**config.mk**
```make
export PLATFORM = asap7
export DESIGN_NAME = uart_tx_mmio
export DESIGN_NICKNAME = d
export VERILOG_FILES = /design/src/rtl/uart_pkg.sv /design/src/rtl/sync_fifo.sv /design/src/rtl/uart_tx_mmio.sv
export SDC_FILE = /design/constraint.sdc
export NUM_CORES = 1
export LEC_CHECK = 0
export ABC_AREA = 1
export BUFFER_PORTS_ARGS = -buffer_cell BUFx2_ASAP7_75t_R
export CAP_MARGIN = 30
export CORE_ASPECT_RATIO = 0.7
export CORE_MARGIN = 2.5
export CORE_UTILIZATION = 40
export CORNER = BC
export CTS_BUF_LIST = BUFx2_ASAP7_75t_R
export DETAILED_ROUTE_END_ITERATION = 12
export PLACE_DENSITY = 0.68
export SLEW_MARGIN = 20
export SYNTH_ARGS = -nofsm -noshare
export SYNTH_HDL_FRONTEND = slang
export SYNTH_SLANG_ARGS = --single-unit
export TNS_END_PERCENT = 5
```
**constraint.sdc**
```tcl
# times in ps, capacitances in fF
create_clock -name clk -period 200 [get_ports clk]
set_input_delay 30 -clock clk [delete_from_list [all_inputs] [get_ports clk]]
set_output_delay 30 -clock clk [all_outputs]
set_load 2 [all_outputs]
```
**src/rtl/uart_pkg.sv**
```systemverilog
// Shared encodings for the memory-mapped UART transmitter: register offsets,
// STATUS bit positions and transmit FSM states.
package uart_pkg;

    localparam logic [1:0] REG_TXDATA = 2'd0;
    localparam logic [1:0] REG_STATUS = 2'd1;
    localparam logic [1:0] REG_CTRL   = 2'd2;

    localparam int ST_FULL    = 0;
    localparam int ST_EMPTY   = 1;
    localparam int ST_BUSY    = 2;
    localparam int ST_OVF     = 3;
    localparam int ST_CNT_LSB = 4;

    typedef enum logic [1:0] {
        IDLE  = 2'd0,
        START = 2'd1,
        DATA  = 2'd2,
        STOP  = 2'd3
    } tx_state_e;

endpackage

```
**src/rtl/sync_fifo.sv**
```systemverilog
// Small synchronous FIFO; push lands on the next edge, dout shows the head combinationally.
// A push while full is accepted only when a pop happens in the same cycle, otherwise dropped.
module sync_fifo #(
    parameter int WIDTH = 8,
    parameter int DEPTH = 4
) (
    input  logic                     clk,
    input  logic                     reset,
    input  logic                     push,
    input  logic                     pop,
    input  logic [WIDTH-1:0]         din,
    output logic [WIDTH-1:0]         dout,
    output logic                     full,
    output logic                     empty,
    output logic [$clog2(DEPTH):0]   count
);
    localparam int AW = $clog2(DEPTH);
    localparam int CW = AW + 1;

    logic [WIDTH-1:0] mem_q [DEPTH];
    logic [AW-1:0]    rd_ptr_q, wr_ptr_q;
    logic [CW-1:0]    count_q;
    logic             do_push, do_pop;

    assign full    = (count_q == CW'(DEPTH));
    assign empty   = (count_q == '0);
    assign count   = count_q;
    assign dout    = mem_q[rd_ptr_q];
    assign do_pop  = pop && !empty;
    assign do_push = push && (!full || do_pop);

    always_ff @(posedge clk or negedge reset) begin
        if (!reset) begin
            rd_ptr_q <= '0;
            wr_ptr_q <= '0;
            count_q  <= '0;
        end else begin
            if (do_push) wr_ptr_q <= wr_ptr_q + AW'(1);
            if (do_pop)  rd_ptr_q <= rd_ptr_q + AW'(1);
            if (do_push && !do_pop)      count_q <= count_q + CW'(1);
            else if (do_pop && !do_push) count_q <= count_q - CW'(1);
        end
    end

    // Storage needs no reset: only entries behind valid pointers are ever read.
    always_ff @(posedge clk) begin
        if (do_push) mem_q[wr_ptr_q] <= din;
    end

endmodule

```
**src/rtl/uart_tx_mmio.sv**
```systemverilog
// CPU-store-driven UART transmitter: bytes written to TXDATA are queued and sent as 8N1 frames.
// tx falls two edges after a store into an idle empty queue; stores to a full queue are dropped and flag overflow.
module uart_tx_mmio
    import uart_pkg::*;
#(
    parameter logic [31:0] BASE_ADDR    = 32'h0000_2000,
    parameter int          CLKS_PER_BIT = 868,
    parameter int          DEPTH        = 4
) (
    input  logic        clk,
    input  logic        reset,
    input  logic        MemWrite,
    input  logic [31:0] Mem_WrAddr,
    input  logic [31:0] Mem_WrData,
    output logic        sel,
    output logic [31:0] rd_data,
    output logic        tx
);
    localparam int CNT_W = $clog2(CLKS_PER_BIT);

    tx_state_e          state_q, state_d;
    logic [CNT_W-1:0]   cnt_q, cnt_d;
    logic [2:0]         bit_q, bit_d;
    logic [7:0]         shift_q, shift_d;
    logic               tx_q, tx_d;
    logic               ovf_q, ovf_d;

    logic [1:0]           offset;
    logic                 wr_txdata, wr_ctrl, pop, tick;
    logic [7:0]           fifo_dout;
    logic                 fifo_full, fifo_empty;
    logic [$clog2(DEPTH):0] fifo_count;
    logic                 unused_bits;

    assign offset      = Mem_WrAddr[3:2];
    assign sel         = (Mem_WrAddr[31:4] == BASE_ADDR[31:4]);
    assign wr_txdata   = MemWrite && sel && (offset == REG_TXDATA);
    assign wr_ctrl     = MemWrite && sel && (offset == REG_CTRL);
    assign pop         = (state_q == IDLE) && !fifo_empty;
    assign tick        = (cnt_q == CNT_W'(CLKS_PER_BIT - 1));
    assign tx          = tx_q;
    assign unused_bits = ^{Mem_WrAddr[1:0], Mem_WrData[31:8]};

    sync_fifo #(
        .WIDTH (8),
        .DEPTH (DEPTH)
    ) u_fifo (
        .clk   (clk),
        .reset (reset),
        .push  (wr_txdata),
        .pop   (pop),
        .din   (Mem_WrData[7:0]),
        .dout  (fifo_dout),
        .full  (fifo_full),
        .empty (fifo_empty),
        .count (fifo_count)
    );

    always_ff @(posedge clk or negedge reset) begin
        if (!reset) begin
            state_q <= IDLE;
            cnt_q   <= '0;
            bit_q   <= '0;
            shift_q <= '0;
            tx_q    <= 1'b1;
            ovf_q   <= 1'b0;
        end else begin
            state_q <= state_d;
            cnt_q   <= cnt_d;
            bit_q   <= bit_d;
            shift_q <= shift_d;
            tx_q    <= tx_d;
            ovf_q   <= ovf_d;
        end
    end

    always_comb begin
        state_d = state_q;
        cnt_d   = cnt_q;
        bit_d   = bit_q;
        shift_d = shift_q;
        tx_d    = 1'b1;

        if (state_q != IDLE) cnt_d = tick ? '0 : cnt_q + CNT_W'(1);

        unique case (state_q)
            IDLE: begin
                cnt_d = '0;
                if (pop) begin
                    state_d = START;
                    shift_d = fifo_dout;
                end
            end
            START: begin
                if (tick) begin
                    state_d = DATA;
                    bit_d   = '0;
                end
            end
            DATA: begin
                if (tick) begin
                    shift_d = {1'b0, shift_q[7:1]};
                    if (bit_q == 3'd7) state_d = STOP;
                    else               bit_d   = bit_q + 3'd1;
                end
            end
            STOP: begin
                if (tick) state_d = IDLE;
            end
            default: state_d = IDLE;
        endcase

        // tx is driven from the next state so the pin itself comes straight from a flop.
        unique case (state_d)
            START:   tx_d = 1'b0;
            DATA:    tx_d = shift_d[0];
            default: tx_d = 1'b1;
        endcase
    end

    // Overflow set takes priority over a CTRL clear in the same cycle.
    always_comb begin
        ovf_d = ovf_q;
        if (wr_ctrl && Mem_WrData[0])           ovf_d = 1'b0;
        if (wr_txdata && fifo_full && !pop)     ovf_d = 1'b1;
    end

    always_comb begin
        rd_data = '0;
        if (sel && offset == REG_STATUS) begin
            rd_data[ST_FULL]                   = fifo_full;
            rd_data[ST_EMPTY]                  = fifo_empty;
            rd_data[ST_BUSY]                   = (state_q != IDLE);
            rd_data[ST_OVF]                    = ovf_q;
            rd_data[ST_CNT_LSB+3:ST_CNT_LSB]   = 4'(fifo_count);
        end
    end

endmodule

```
==> results.ini, run 1 <==
[sta]
hold_viol_final=0
setup_viol=0
fmax_ghz=5.11
period_needed_ps=196
layout_setup_ws_ps=4.37
max_slew_margin_pct=64.5
clock_skew_ps=4.12
rsz0062_at_grt=yes
slew_violations=0
max_slew.worst_pin.slew_ps=114
post-route-period-util_pct=97.8

[worst_setup_path]
worstPathArrival_ps=233
r2r-start=u_fifo.count[1]$_DFFE_PN0P_
reg2regPathDepth=9
r2r_end=u_fifo.mem_q[1][4]$_DFFE_PP_
worstPathCellList=NAND2x1 -> INVx2 -> AND3x4 -> NOR3x2 -> BUFx6f -> NAND3x2 -> BUFx6f -> NAND2x1 -> OAI21x1
crit_path_start=u_fifo.count[1]$_DFFE_PN0P_
path_class=reg2reg
worstPathRequired_ps=237
cp-end-kind=register
crit_fanout=10
cp_slowest_cell=DFFASRHQNx1
setup.worst_path.end=u_fifo.mem_q[1][4]$_DFFE_PP_
max_stage_delay_ps=48
cp-start-kind=register
r2r_slack_ps=4

[floorplan]
rows=35
die_h_um=14.9
core_area_um2=133
die_w_um=19.1
dieArea_um2=285
io-pin-count=101
start_util_pct=42.1

[yosys]
synth.largest_area_cell=DFFASRHQNx1
yosysTopAreaCellShare_pct=21.6
syn_area_um2=56.1
yosys.cell_types.count=37
ys_top_cells_by_area=DFFASRHQNx1, DFFHQNx1, OAI21x1
avgSynthCellArea_um2=0.132
ys.flop_type=DFFHQNx1
yosysWarnings=1
ys_async_sr_fraction_pct=50.0
ys_ff_latch=64
ys_seq_area_share_pct=38.3
synth_cells=426

[layout]
drive_above_1_share_pct=35.5
antenna_cells=0
multi_input_area_um2=28.5
layout.nets=626
regArea_um2=21.5
final_cells=634
area_growth_pct=20.8
fin_area_um2=67.7
num-fill-cells=670

[routing]
wl_m3_um=443
num_vias=3599
firstDrtPassIters=3
detail-route-antenna-nets=0
routed_via_density=5.68
wl_m4_um=168
drc=0
finalWirelength_um=1030
drt-initial-drc-count=31
wire_per_inst_um=1.62
wl_m2_um=389

[clock_network]
cts-root-buf=BUFx2
cts_tree=built
numClockSinks=64
cts.path.max_buffers=2
clock_latency_ps=47
cts_max_level=3
numCtsBuffers=9
clk_pin_slew_ps=28

[job]
drv_cap=0

[pwr]
switchingPower_uw=239
power_frac_seq_pct=52.6
powerDensity_nw_per_um2=10700
peakVddDrop_mv=2.99
finalPower_uw=723
internal_power_uw=484
pwr-share-clk_pct=38.4
p_sw_share_pct=33.1
power_leakage_nw=43.9
combPwrFrac_pct=8.9

[place]
pre_cts_ws_ps=-13.7
place.gp.congestion=0.522
place_area_um2=64.8
port_buffers=49
dp_hpwl_um=838
dp.cells=607

[hold_path]
hold_class=in2reg

[grt]
grt_usage_pct=4.45
grt_pass1_wl_um=1660
grt_pass1_vias=3467
grt-ovfl-total=0
grt_max_degree=33

[outcome]
status=finished clean

-- cell usage after synthesis, drive strengths merged (5+ instances only) --
library cell and number:
INV 72, NAND2 64, NOR2 52, OAI21 43, BUF 34, DFFASRHQN 32
DFFHQN 32, AO21 19, AND2 15, AND3 11, OA21 10, XOR2 7
NAND3 6, AOI21 5, AOI22 5
-- power by group through the flow --
stage	Sequential [mW]	Combinational, mW	Clock (mW)
finish	0.380	0.0646	0.278
global route	0.380	0.0693	0.302
CTS	0.380	0.0623	0.285
detailed placement	0.395	0.0617	0
global placement	0.395	0.0613	0
floorplan	0.395	0.0424	0
-- worst min path at each step --
stage                            from                           end  slack, ps  depth (start not counted)
3_5_place_dp   shift_q[2]$_DFFE_PN0P_        shift_q[2]$_DFFE_PN0P_         38                          1
4_1_cts                 Mem_WrData[4]  u_fifo.mem_q[1][4]$_DFFE_PP_          1                          3
6_report                Mem_WrData[5]  u_fifo.mem_q[1][5]$_DFFE_PP_          3                          3
3_3_place_gp   shift_q[2]$_DFFE_PN0P_        shift_q[2]$_DFFE_PN0P_         37                          1
5_1_grt                 Mem_WrData[4]  u_fifo.mem_q[1][4]$_DFFE_PP_       0.03                          3
2_1_floorplan                   reset                  tx$_DFF_PN1_          4                          0
-- metrics by stage --
stage,TNS (ps),hold slack (ps),util [%]
finish,0,2.52,50.8
global route,-11.8,0.0268,50.8
CTS,-0.265,1.45,50.0
detailed placement,-288,37.5,48.7
global placement,-241,37.2,48.7
floorplan,-271,4.21,-
-- state kept, by name (all words and copies together) (netlist names) --
name             cells
bit_q                3
tx                   1
u_fifo.wr_ptr_q      2
cnt_q               10
u_fifo.mem_q        32
shift_q              8
state_q              2
ovf_q                1
u_fifo.count         3
u_fifo.rd_ptr_q      2
-- cell families (layout without fill, tap and decap cells) --
family                    Yosys count  after routing  synth area share, %
buffers and inverters             106            189                 11.5
DFF                                64             64                 38.3
xor gates and xnor gates            7              7                 2.00
other                               2             57                0.156
and+or+nand+nor                   159            159                 30.3
AOI/OAI and AO/OA                  88             88                 17.7
-- placed cells by master (no fill, tap or decap), types with 5 or more instances in the layout --
| cell type | count |
|---|---|
| NAND2x2 | 18 |
| AND2x2 | 14 |
| AOI21x1 | 5 |
| NOR2x1 | 42 |
| BUFx2 | 58 |
| NAND3x2 | 5 |
| DFFASRHQNx1 | 32 |
| OAI21x1 | 43 |
| BUFx3 | 44 |
| NAND2x1 | 46 |
| AND3x1 | 7 |
| BUFx6f | 7 |
| DFFHQNx1 | 32 |
| XOR2x2 | 7 |
| INVx2 | 7 |
| AOI22x1 | 5 |
| OA21x2 | 10 |
| AO21x1 | 19 |
| NOR2x2 | 10 |
| INVx1 | 65 |
| TIEHIx1 | 32 |
| TIELOx1 | 25 |
-- final cells by class --
class                   count  area share [%]
inverters                  72            4.87
flip-flops and latches     64            31.7
well taps                  70            3.02
clock buffers               9           0.969
multi-input cells         254            42.1
tie cells                  57            3.68
clock inverters             7           0.840
repair buffers            101            12.9
-- layer usage --
metal	vias to the layer above	part of all wire (%)	track usage, %
M1	1511	-	-
M2	1889	38	8.92
M3	165	43	8.10
M4	34	16	3.94
M5	0	2.5	1.02
M6	0	0	0
M7	-	0	0
-- worst max-delay path, delay by kind of cell, from the launching register on --
family	cells	cell delay (ps)
DFF	1	48
buffers and inverters	3	52
and+or+nand+nor	5	74
AOI/OAI and AO/OA	1	6
-- timing repair --
item	4_1_cts	5_1_grt
setup buffers	1	7
gates resized for setup	6	9
gates cloned	0	0
endpoints found under the setup margin	16	21
endpoints found under the hold margin	12	4
hold buffers	1	2
pin swaps	2	7
(Power assumes the default switching activity.)
==> run 2: changes to the inputs <==
--- a/config.mk
+++ b/config.mk
@@ -6,6 +6,7 @@
 export NUM_CORES = 1
 export LEC_CHECK = 0
 export ABC_AREA = 1
+export ABC_CLOCK_PERIOD_IN_PS = 210
 export BUFFER_PORTS_ARGS = -buffer_cell BUFx2_ASAP7_75t_R
 export CAP_MARGIN = 30
 export CORE_ASPECT_RATIO = 0.7
@@ -14,7 +15,8 @@
 export CORNER = BC
 export CTS_BUF_LIST = BUFx2_ASAP7_75t_R
 export DETAILED_ROUTE_END_ITERATION = 12
-export PLACE_DENSITY = 0.68
+export GPL_ROUTABILITY_DRIVEN = 0
+export PLACE_DENSITY = 0.65
 export SLEW_MARGIN = 20
 export SYNTH_ARGS = -nofsm -noshare
 export SYNTH_HDL_FRONTEND = slang
==> constraint.sdc (replaced) <==
# times in ps, capacitances in fF
create_clock -name clk -period 210 [get_ports clk]
set_input_delay 31.5 -clock clk [delete_from_list [all_inputs] [get_ports clk]]
set_output_delay 31.5 -clock clk [all_outputs]
set_load 2 [all_outputs]
==> run 2 against run 1 <==
Net effect: hold slack better by 0.40 ps; core utilization shrank 0.73 points; first-iteration DRC count increased by 140%; largest cell class unchanged; critical path depth unchanged; clock skew up 0.32 ps; power is 4.5% lower; clock-buffer cell count stayed put; register-to-register slack gained 4 ps; wire length up 3.2%; cell area down 1.4%; combinational power down 5.1%; critical endpoint unchanged.
==> results.ini, run 2 (synthesis results as in run 1) <==
[hold_path]
min_from=Mem_WrData[6]
holdPathStages=3
hold_class=in2reg
holdPathEnd=u_fifo.mem_q[2][6]$_DFFE_PP_

[floorplan]
core_area_um2=133
rows=35
die_h_um=14.9
dieArea_um2=285
io-pin-count=101
start_util_pct=42.1
die_w_um=19.1

[sta]
slew_violations=0
setup_viol=0
max_slew.worst_pin.slew_ps=70.4
max_slew_margin_pct=78.0
clock_skew_ps=4.44
post-route-period-util_pct=96.0
period_needed_ps=202
hold_viol_final=0
fmax_ghz=4.96
layout_setup_ws_ps=8.41

[worst_setup_path]
cp-end-kind=register
path_class=reg2reg
r2r-start=state_q[1]$_DFF_PN0_
r2r_end=u_fifo.mem_q[1][4]$_DFFE_PP_
crit_fanout=9
worstPathArrival_ps=239
reg2regPathDepth=9
worstPathRequired_ps=247
r2r_slack_ps=8
crit_top_cell=BUFx6f
cp-start-kind=register
worstPathCellList=AND2x4 -> INVx4 -> AND3x4 -> NOR3x2 -> BUFx6f -> NAND3x2 -> BUFx6f -> NAND2x1 -> OAI21x1
max_stage_delay_ps=48
cp_slowest_cell=DFFASRHQNx1

[place]
dp_hpwl_um=822
pre_cts_ws_ps=-5.18
port_buffers=49
place_area_um2=63.7
dp.cells=593

[layout]
final_cells=627
layout.nets=619
num-fill-cells=684
drive_above_1_share_pct=34.1
fin_util_pct=50.1
fin_area_um2=66.7
area_growth_pct=19.0
top_regs=u_fifo.mem_q (32), cnt_q (10), shift_q (8)
mostFrequentLayoutCell=INVx1
largest_reg_flops=32
antenna_cells=0
regMostFlops=u_fifo.mem_q
mostFrequentLayoutCells=INVx1, BUFx2, NAND2x1, OAI21x1, NOR2x1

[clock_network]
cts-root-buf=BUFx2
cts_tree=built
clk_pin_slew_ps=29
clock_latency_ps=47
numCtsBuffers=9
numClockSinks=64
cts.path.max_buffers=2
cts_max_level=3

[grt]
grt_max_degree=31
grt_pass1_wl_um=1620
grt-ovfl-total=0
grt_pass1_vias=3326
grt_usage_pct=4.39

[routing]
firstDrtPassIters=4
wire_per_inst_um=1.69
wl_m4_um=172
drt-initial-drc-count=73
drc=0
wl_m2_um=432
num_vias=3626
finalWirelength_um=1060
wl_m3_um=426
detail-route-antenna-nets=0
routed_via_density=5.78

[pwr]
internal_power_uw=460
power_frac_seq_pct=52.5
powerDensity_nw_per_um2=10300
combPwrFrac_pct=8.9
pwr-share-clk_pct=38.7
switchingPower_uw=230
peakVddDrop_mv=2.99
power_leakage_nw=42.2
p_sw_share_pct=33.3
finalPower_uw=690

[outcome]
status=finished clean

[job]
drv_cap=0

-- run 2: cell count changes in the layout (fill, tap and decap cells not counted), sizes merged --
cell / delta
BUF: -7
-- run 2: through the flow --
step	hold slack [ps]	setup TNS (ps)
after global routing	1.13	-0.181
after CTS	2.35	0
after global placement	37.2	-15.6
after floorplan	5.71	-11.2
final	2.92	0
after detailed placement	37.8	-21.5
-- run 2: final cells by class --
cell class	instances	area (um^2)	share of cell area (%)
Clock buffer	9	0.656	0.983
Clock inverter	7	0.569	0.852
Tap cell	70	2.04	3.06
Timing Repair Buffer	94	7.90	11.8
Multi-Input combinational cell	254	28.3	42.4
Tie cell	57	2.49	3.74
Inverter	72	3.28	4.92
Sequential cell	64	21.5	32.2
-- run 2: worst max path at each step --
| stage | startpoint | end | cells after the start |
|---|---|---|---|
| final | state_q[1]$_DFF_PN0_ | u_fifo.mem_q[1][4]$_DFFE_PP_ | 9 |
| after CTS | state_q[0]$_DFF_PN0_ | u_fifo.mem_q[0][6]$_DFFE_PP_ | 8 |
| after floorplan | state_q[1]$_DFF_PN0_ | u_fifo.mem_q[0][4]$_DFFE_PP_ | 8 |
| after global placement | Mem_WrAddr[22] | u_fifo.mem_q[0][6]$_DFFE_PP_ | 12 |
| after detailed placement | Mem_WrAddr[22] | u_fifo.mem_q[0][6]$_DFFE_PP_ | 12 |
| after global routing | u_fifo.count[1]$_DFFE_PN0P_ | u_fifo.mem_q[3][6]$_DFFE_PP_ | 9 |
-- run 2: routing by layer --
metal / vias to the layer above / share of wire, % / GRT usage (%)
M3: 169 / 40 / 7.11
M6: 0 / 0 / 0
M7: - / 0 / 0
M4: 27 / 16 / 3.78
M1: 1497 / - / -
M5: 0 / 2.9 / 1.50
M2: 1933 / 41 / 9.49
-- run 2: repair_timing --
item	in CTS	in global routing
hold buffers	4	0
gates resized for setup	3	4
setup buffers	0	13
endpoints found under the setup margin	4	23
hold endpoints to repair	16	0
pin swaps	1	10
gates cloned	0	2
-- run 2: power by group through the flow --
stage,Combinational [mW],Sequential [mW],Clock (mW)
after floorplan,0.0404,0.376,0
after global placement,0.0585,0.376,0
after detailed placement,0.0589,0.376,0
after CTS,0.0606,0.362,0.273
after global routing,0.0655,0.362,0.286
final,0.0613,0.362,0.267
-- run 2: critical path: cells and delay by family, from the launching register on --
kind | cells | cell delay, ps
AND/OR/NAND/NOR | 5 | 81
buffers and inverters | 3 | 48
flip-flops | 1 | 48
AO/OA/AOI/OAI | 1 | 6
==> run 3: changes to the inputs <==
--- a/config.mk
+++ b/config.mk
@@ -9,6 +9,8 @@
 export ABC_CLOCK_PERIOD_IN_PS = 210
 export BUFFER_PORTS_ARGS = -buffer_cell BUFx2_ASAP7_75t_R
 export CAP_MARGIN = 30
+export CELL_PAD_IN_SITES_DETAIL_PLACEMENT = 1
+export CELL_PAD_IN_SITES_GLOBAL_PLACEMENT = 1
 export CORE_ASPECT_RATIO = 0.7
 export CORE_MARGIN = 2.5
 export CORE_UTILIZATION = 40
@@ -16,7 +18,7 @@
 export CTS_BUF_LIST = BUFx2_ASAP7_75t_R
 export DETAILED_ROUTE_END_ITERATION = 12
 export GPL_ROUTABILITY_DRIVEN = 0
-export PLACE_DENSITY = 0.65
+export PLACE_DENSITY = 0.79
 export SLEW_MARGIN = 20
 export SYNTH_ARGS = -nofsm -noshare
 export SYNTH_HDL_FRONTEND = slang
==> run 3 against run 2 <==
Net effect: sequential power about the same; wire length increased by 9.1%; via count increased by 2.2%; first-iteration DRC count increased by 9.6%; clock skew decreased by 0.49 ps; critical path type unchanged; highest routed layer unchanged; sequential cell count unchanged; combinational power increased by 1%; final cell count increased by 0.32%; largest cell class unchanged; sequential share of layout area decreased by 0.084 points; largest power group unchanged; register-to-register slack got worse by 5 ps; core utilization increased by 0.13 points.
==> results.ini, run 3 (synthesis results as in run 1) <==
[outcome]
status=finished clean

[layout]
regMostFlops=u_fifo.mem_q
top_regs=u_fifo.mem_q (32), cnt_q (10), shift_q (8)
layout.nets=621
largest_reg_flops=32
fin_area_um2=66.9
area_growth_pct=19.3
fin_util_pct=50.2
mostFrequentLayoutCells=INVx1, BUFx2, NAND2x1, OAI21x1, NOR2x1
num-fill-cells=947
antenna_cells=0
final_cells=629
drive_above_1_share_pct=34.3
mostFrequentLayoutCell=INVx1

[job]
drv_cap=0

[floorplan]
dieArea_um2=285
die_w_um=19.1
start_util_pct=42.1
io-pin-count=101
core_area_um2=133
die_h_um=14.9
rows=35

[sta]
slew_violations=0
fmax_ghz=4.84
max_slew.worst_pin.slew_ps=70.5
clock_skew_ps=3.96
timing.hold.ws_ps=4.53
fin_setup_tns_ps=0
period_needed_ps=207
rsz0062_at_grt=yes
hold_viol_final=0
max_slew_margin_pct=78.0
post-route-period-util_pct=98.4
setup_viol=0

[clock_network]
cts-root-buf=BUFx2
cts.path.max_buffers=2
numClockSinks=64
cts_tree=built
clock_latency_ps=47
cts_max_level=3
numCtsBuffers=9
clk_pin_slew_ps=26

[worst_setup_path]
cp-start-kind=register
path_buf_inv=3
critPathTopFamily=simple AND/OR/NAND/NOR gates
cp_slowest_cell=DFFASRHQNx1
worstPathArrival_ps=243
reg2regPathDepth=8
r2r_slack_ps=3
crit_fanout=16
max_stage_delay_ps=48
cp-end-kind=register
path_class=reg2reg
worstPathCellList=NAND2x1 -> INVx2 -> AND3x4 -> NOR3x2 -> NAND3x2 -> BUFx12f -> BUFx3 -> OAI21x1
r2r_end=u_fifo.mem_q[1][1]$_DFFE_PP_
r2r-start=u_fifo.count[1]$_DFFE_PN0P_
worstPathRequired_ps=246

[routing]
detail-route-antenna-nets=0
drc=0
num_vias=3705
wl_m2_um=422
finalWirelength_um=1160
drt-initial-drc-count=80
firstDrtPassIters=4
wl_m3_um=530
wire_per_inst_um=1.84
wl_m4_um=171
routed_via_density=5.89

[hold_path]
min_from=Mem_WrData[5]
holdPathStages=3
holdPathEnd=u_fifo.mem_q[3][5]$_DFFE_PP_
hold_class=in2reg

[grt]
grt_pass1_wl_um=1840
grtUsagem4_pct=4.21
grt_busiest_layer=M2
grt_pass1_vias=3697
grt_usage_pct=4.99
grtUsagem2_pct=9.74
grt-ovfl-total=0
m3_usage_pct=9.27
grt_max_degree=31

[pwr]
peakVddDrop_mv=2.43
power_leakage_nw=42.8
powerDensity_nw_per_um2=10100

[place]
dp.cells=595
port_buffers=49
place_area_um2=63.8
dp_hpwl_um=927

[run 3: cell type report]
class / count / area [um^2] / area share [%]
Clock buffer: 9 / 0.656 / 0.981
Clock inverter: 7 / 0.496 / 0.741
Inverter: 72 / 3.28 / 4.90
Multi-Input combinational cell: 254 / 28.3 / 42.3
Sequential cell: 64 / 21.5 / 32.1
Tap cell: 70 / 2.04 / 3.05
Tie cell: 57 / 2.49 / 3.73
Timing Repair Buffer: 96 / 8.15 / 12.2
[run 3: worst max-delay path by stage]
stage / slack (ps) / to / cells after the start / startpoint
final: 3 / u_fifo.mem_q[1][1]$_DFFE_PP_ / 8 / u_fifo.count[1]$_DFFE_PN0P_
after global routing: -4 / u_fifo.mem_q[1][2]$_DFFE_PP_ / 8 / u_fifo.count[1]$_DFFE_PN0P_
after CTS: -0.7 / rd_data[4] / 12 / Mem_WrAddr[13]
after detailed placement: -6 / rd_data[4] / 11 / Mem_WrAddr[16]
after global placement: -3 / u_fifo.mem_q[0][1]$_DFFE_PP_ / 12 / Mem_WrAddr[22]
after floorplan: -2 / u_fifo.mem_q[0][4]$_DFFE_PP_ / 8 / state_q[1]$_DFF_PN0_
[run 3: worst register-to-register path, stage by stage (launching register included)]
cell and delay, ps:
DFFASRHQNx1 48, NAND2x1 18, INVx2 13, AND3x4 27, NOR3x2 24, NAND3x2 13
BUFx12f 18, BUFx3 28, OAI21x1 8
[run 3: metal layers]
layer  share of wire [%]  vias to the layer above
M7                     0                        -
M5                   2.8                        0
M6                     0                        0
M1                     -                     1501
M2                    36                     1995
M3                    46                      164
M4                    15                       45
[run 3: timing repair]
action / CTS / global route
resized for setup: 3 / 5
hold endpoints to repair: 16 / 0
hold buffers: 3 / 0
pin swaps: 1 / 4
setup endpoints to repair: 3 / 11
setup buffers: 0 / 15
[run 3: metrics by stage]
step	total power, mW	setup slack [ps]
after floorplan	0.416	-1.62
after CTS	0.681	-0.724
after detailed placement	0.436	-5.81
after global placement	0.435	-3.15
final	0.678	3.35
after global routing	0.701	-4.20
[run 3: power by group]
group	total [mW]	internal [mW]	leakage [nW]	switching [mW]
Clock	0.254	0.0735	0.718	0.181
Combinational	0.0620	0.0202	33.4	0.0417
Sequential	0.362	0.362	8.62	0.000000000252
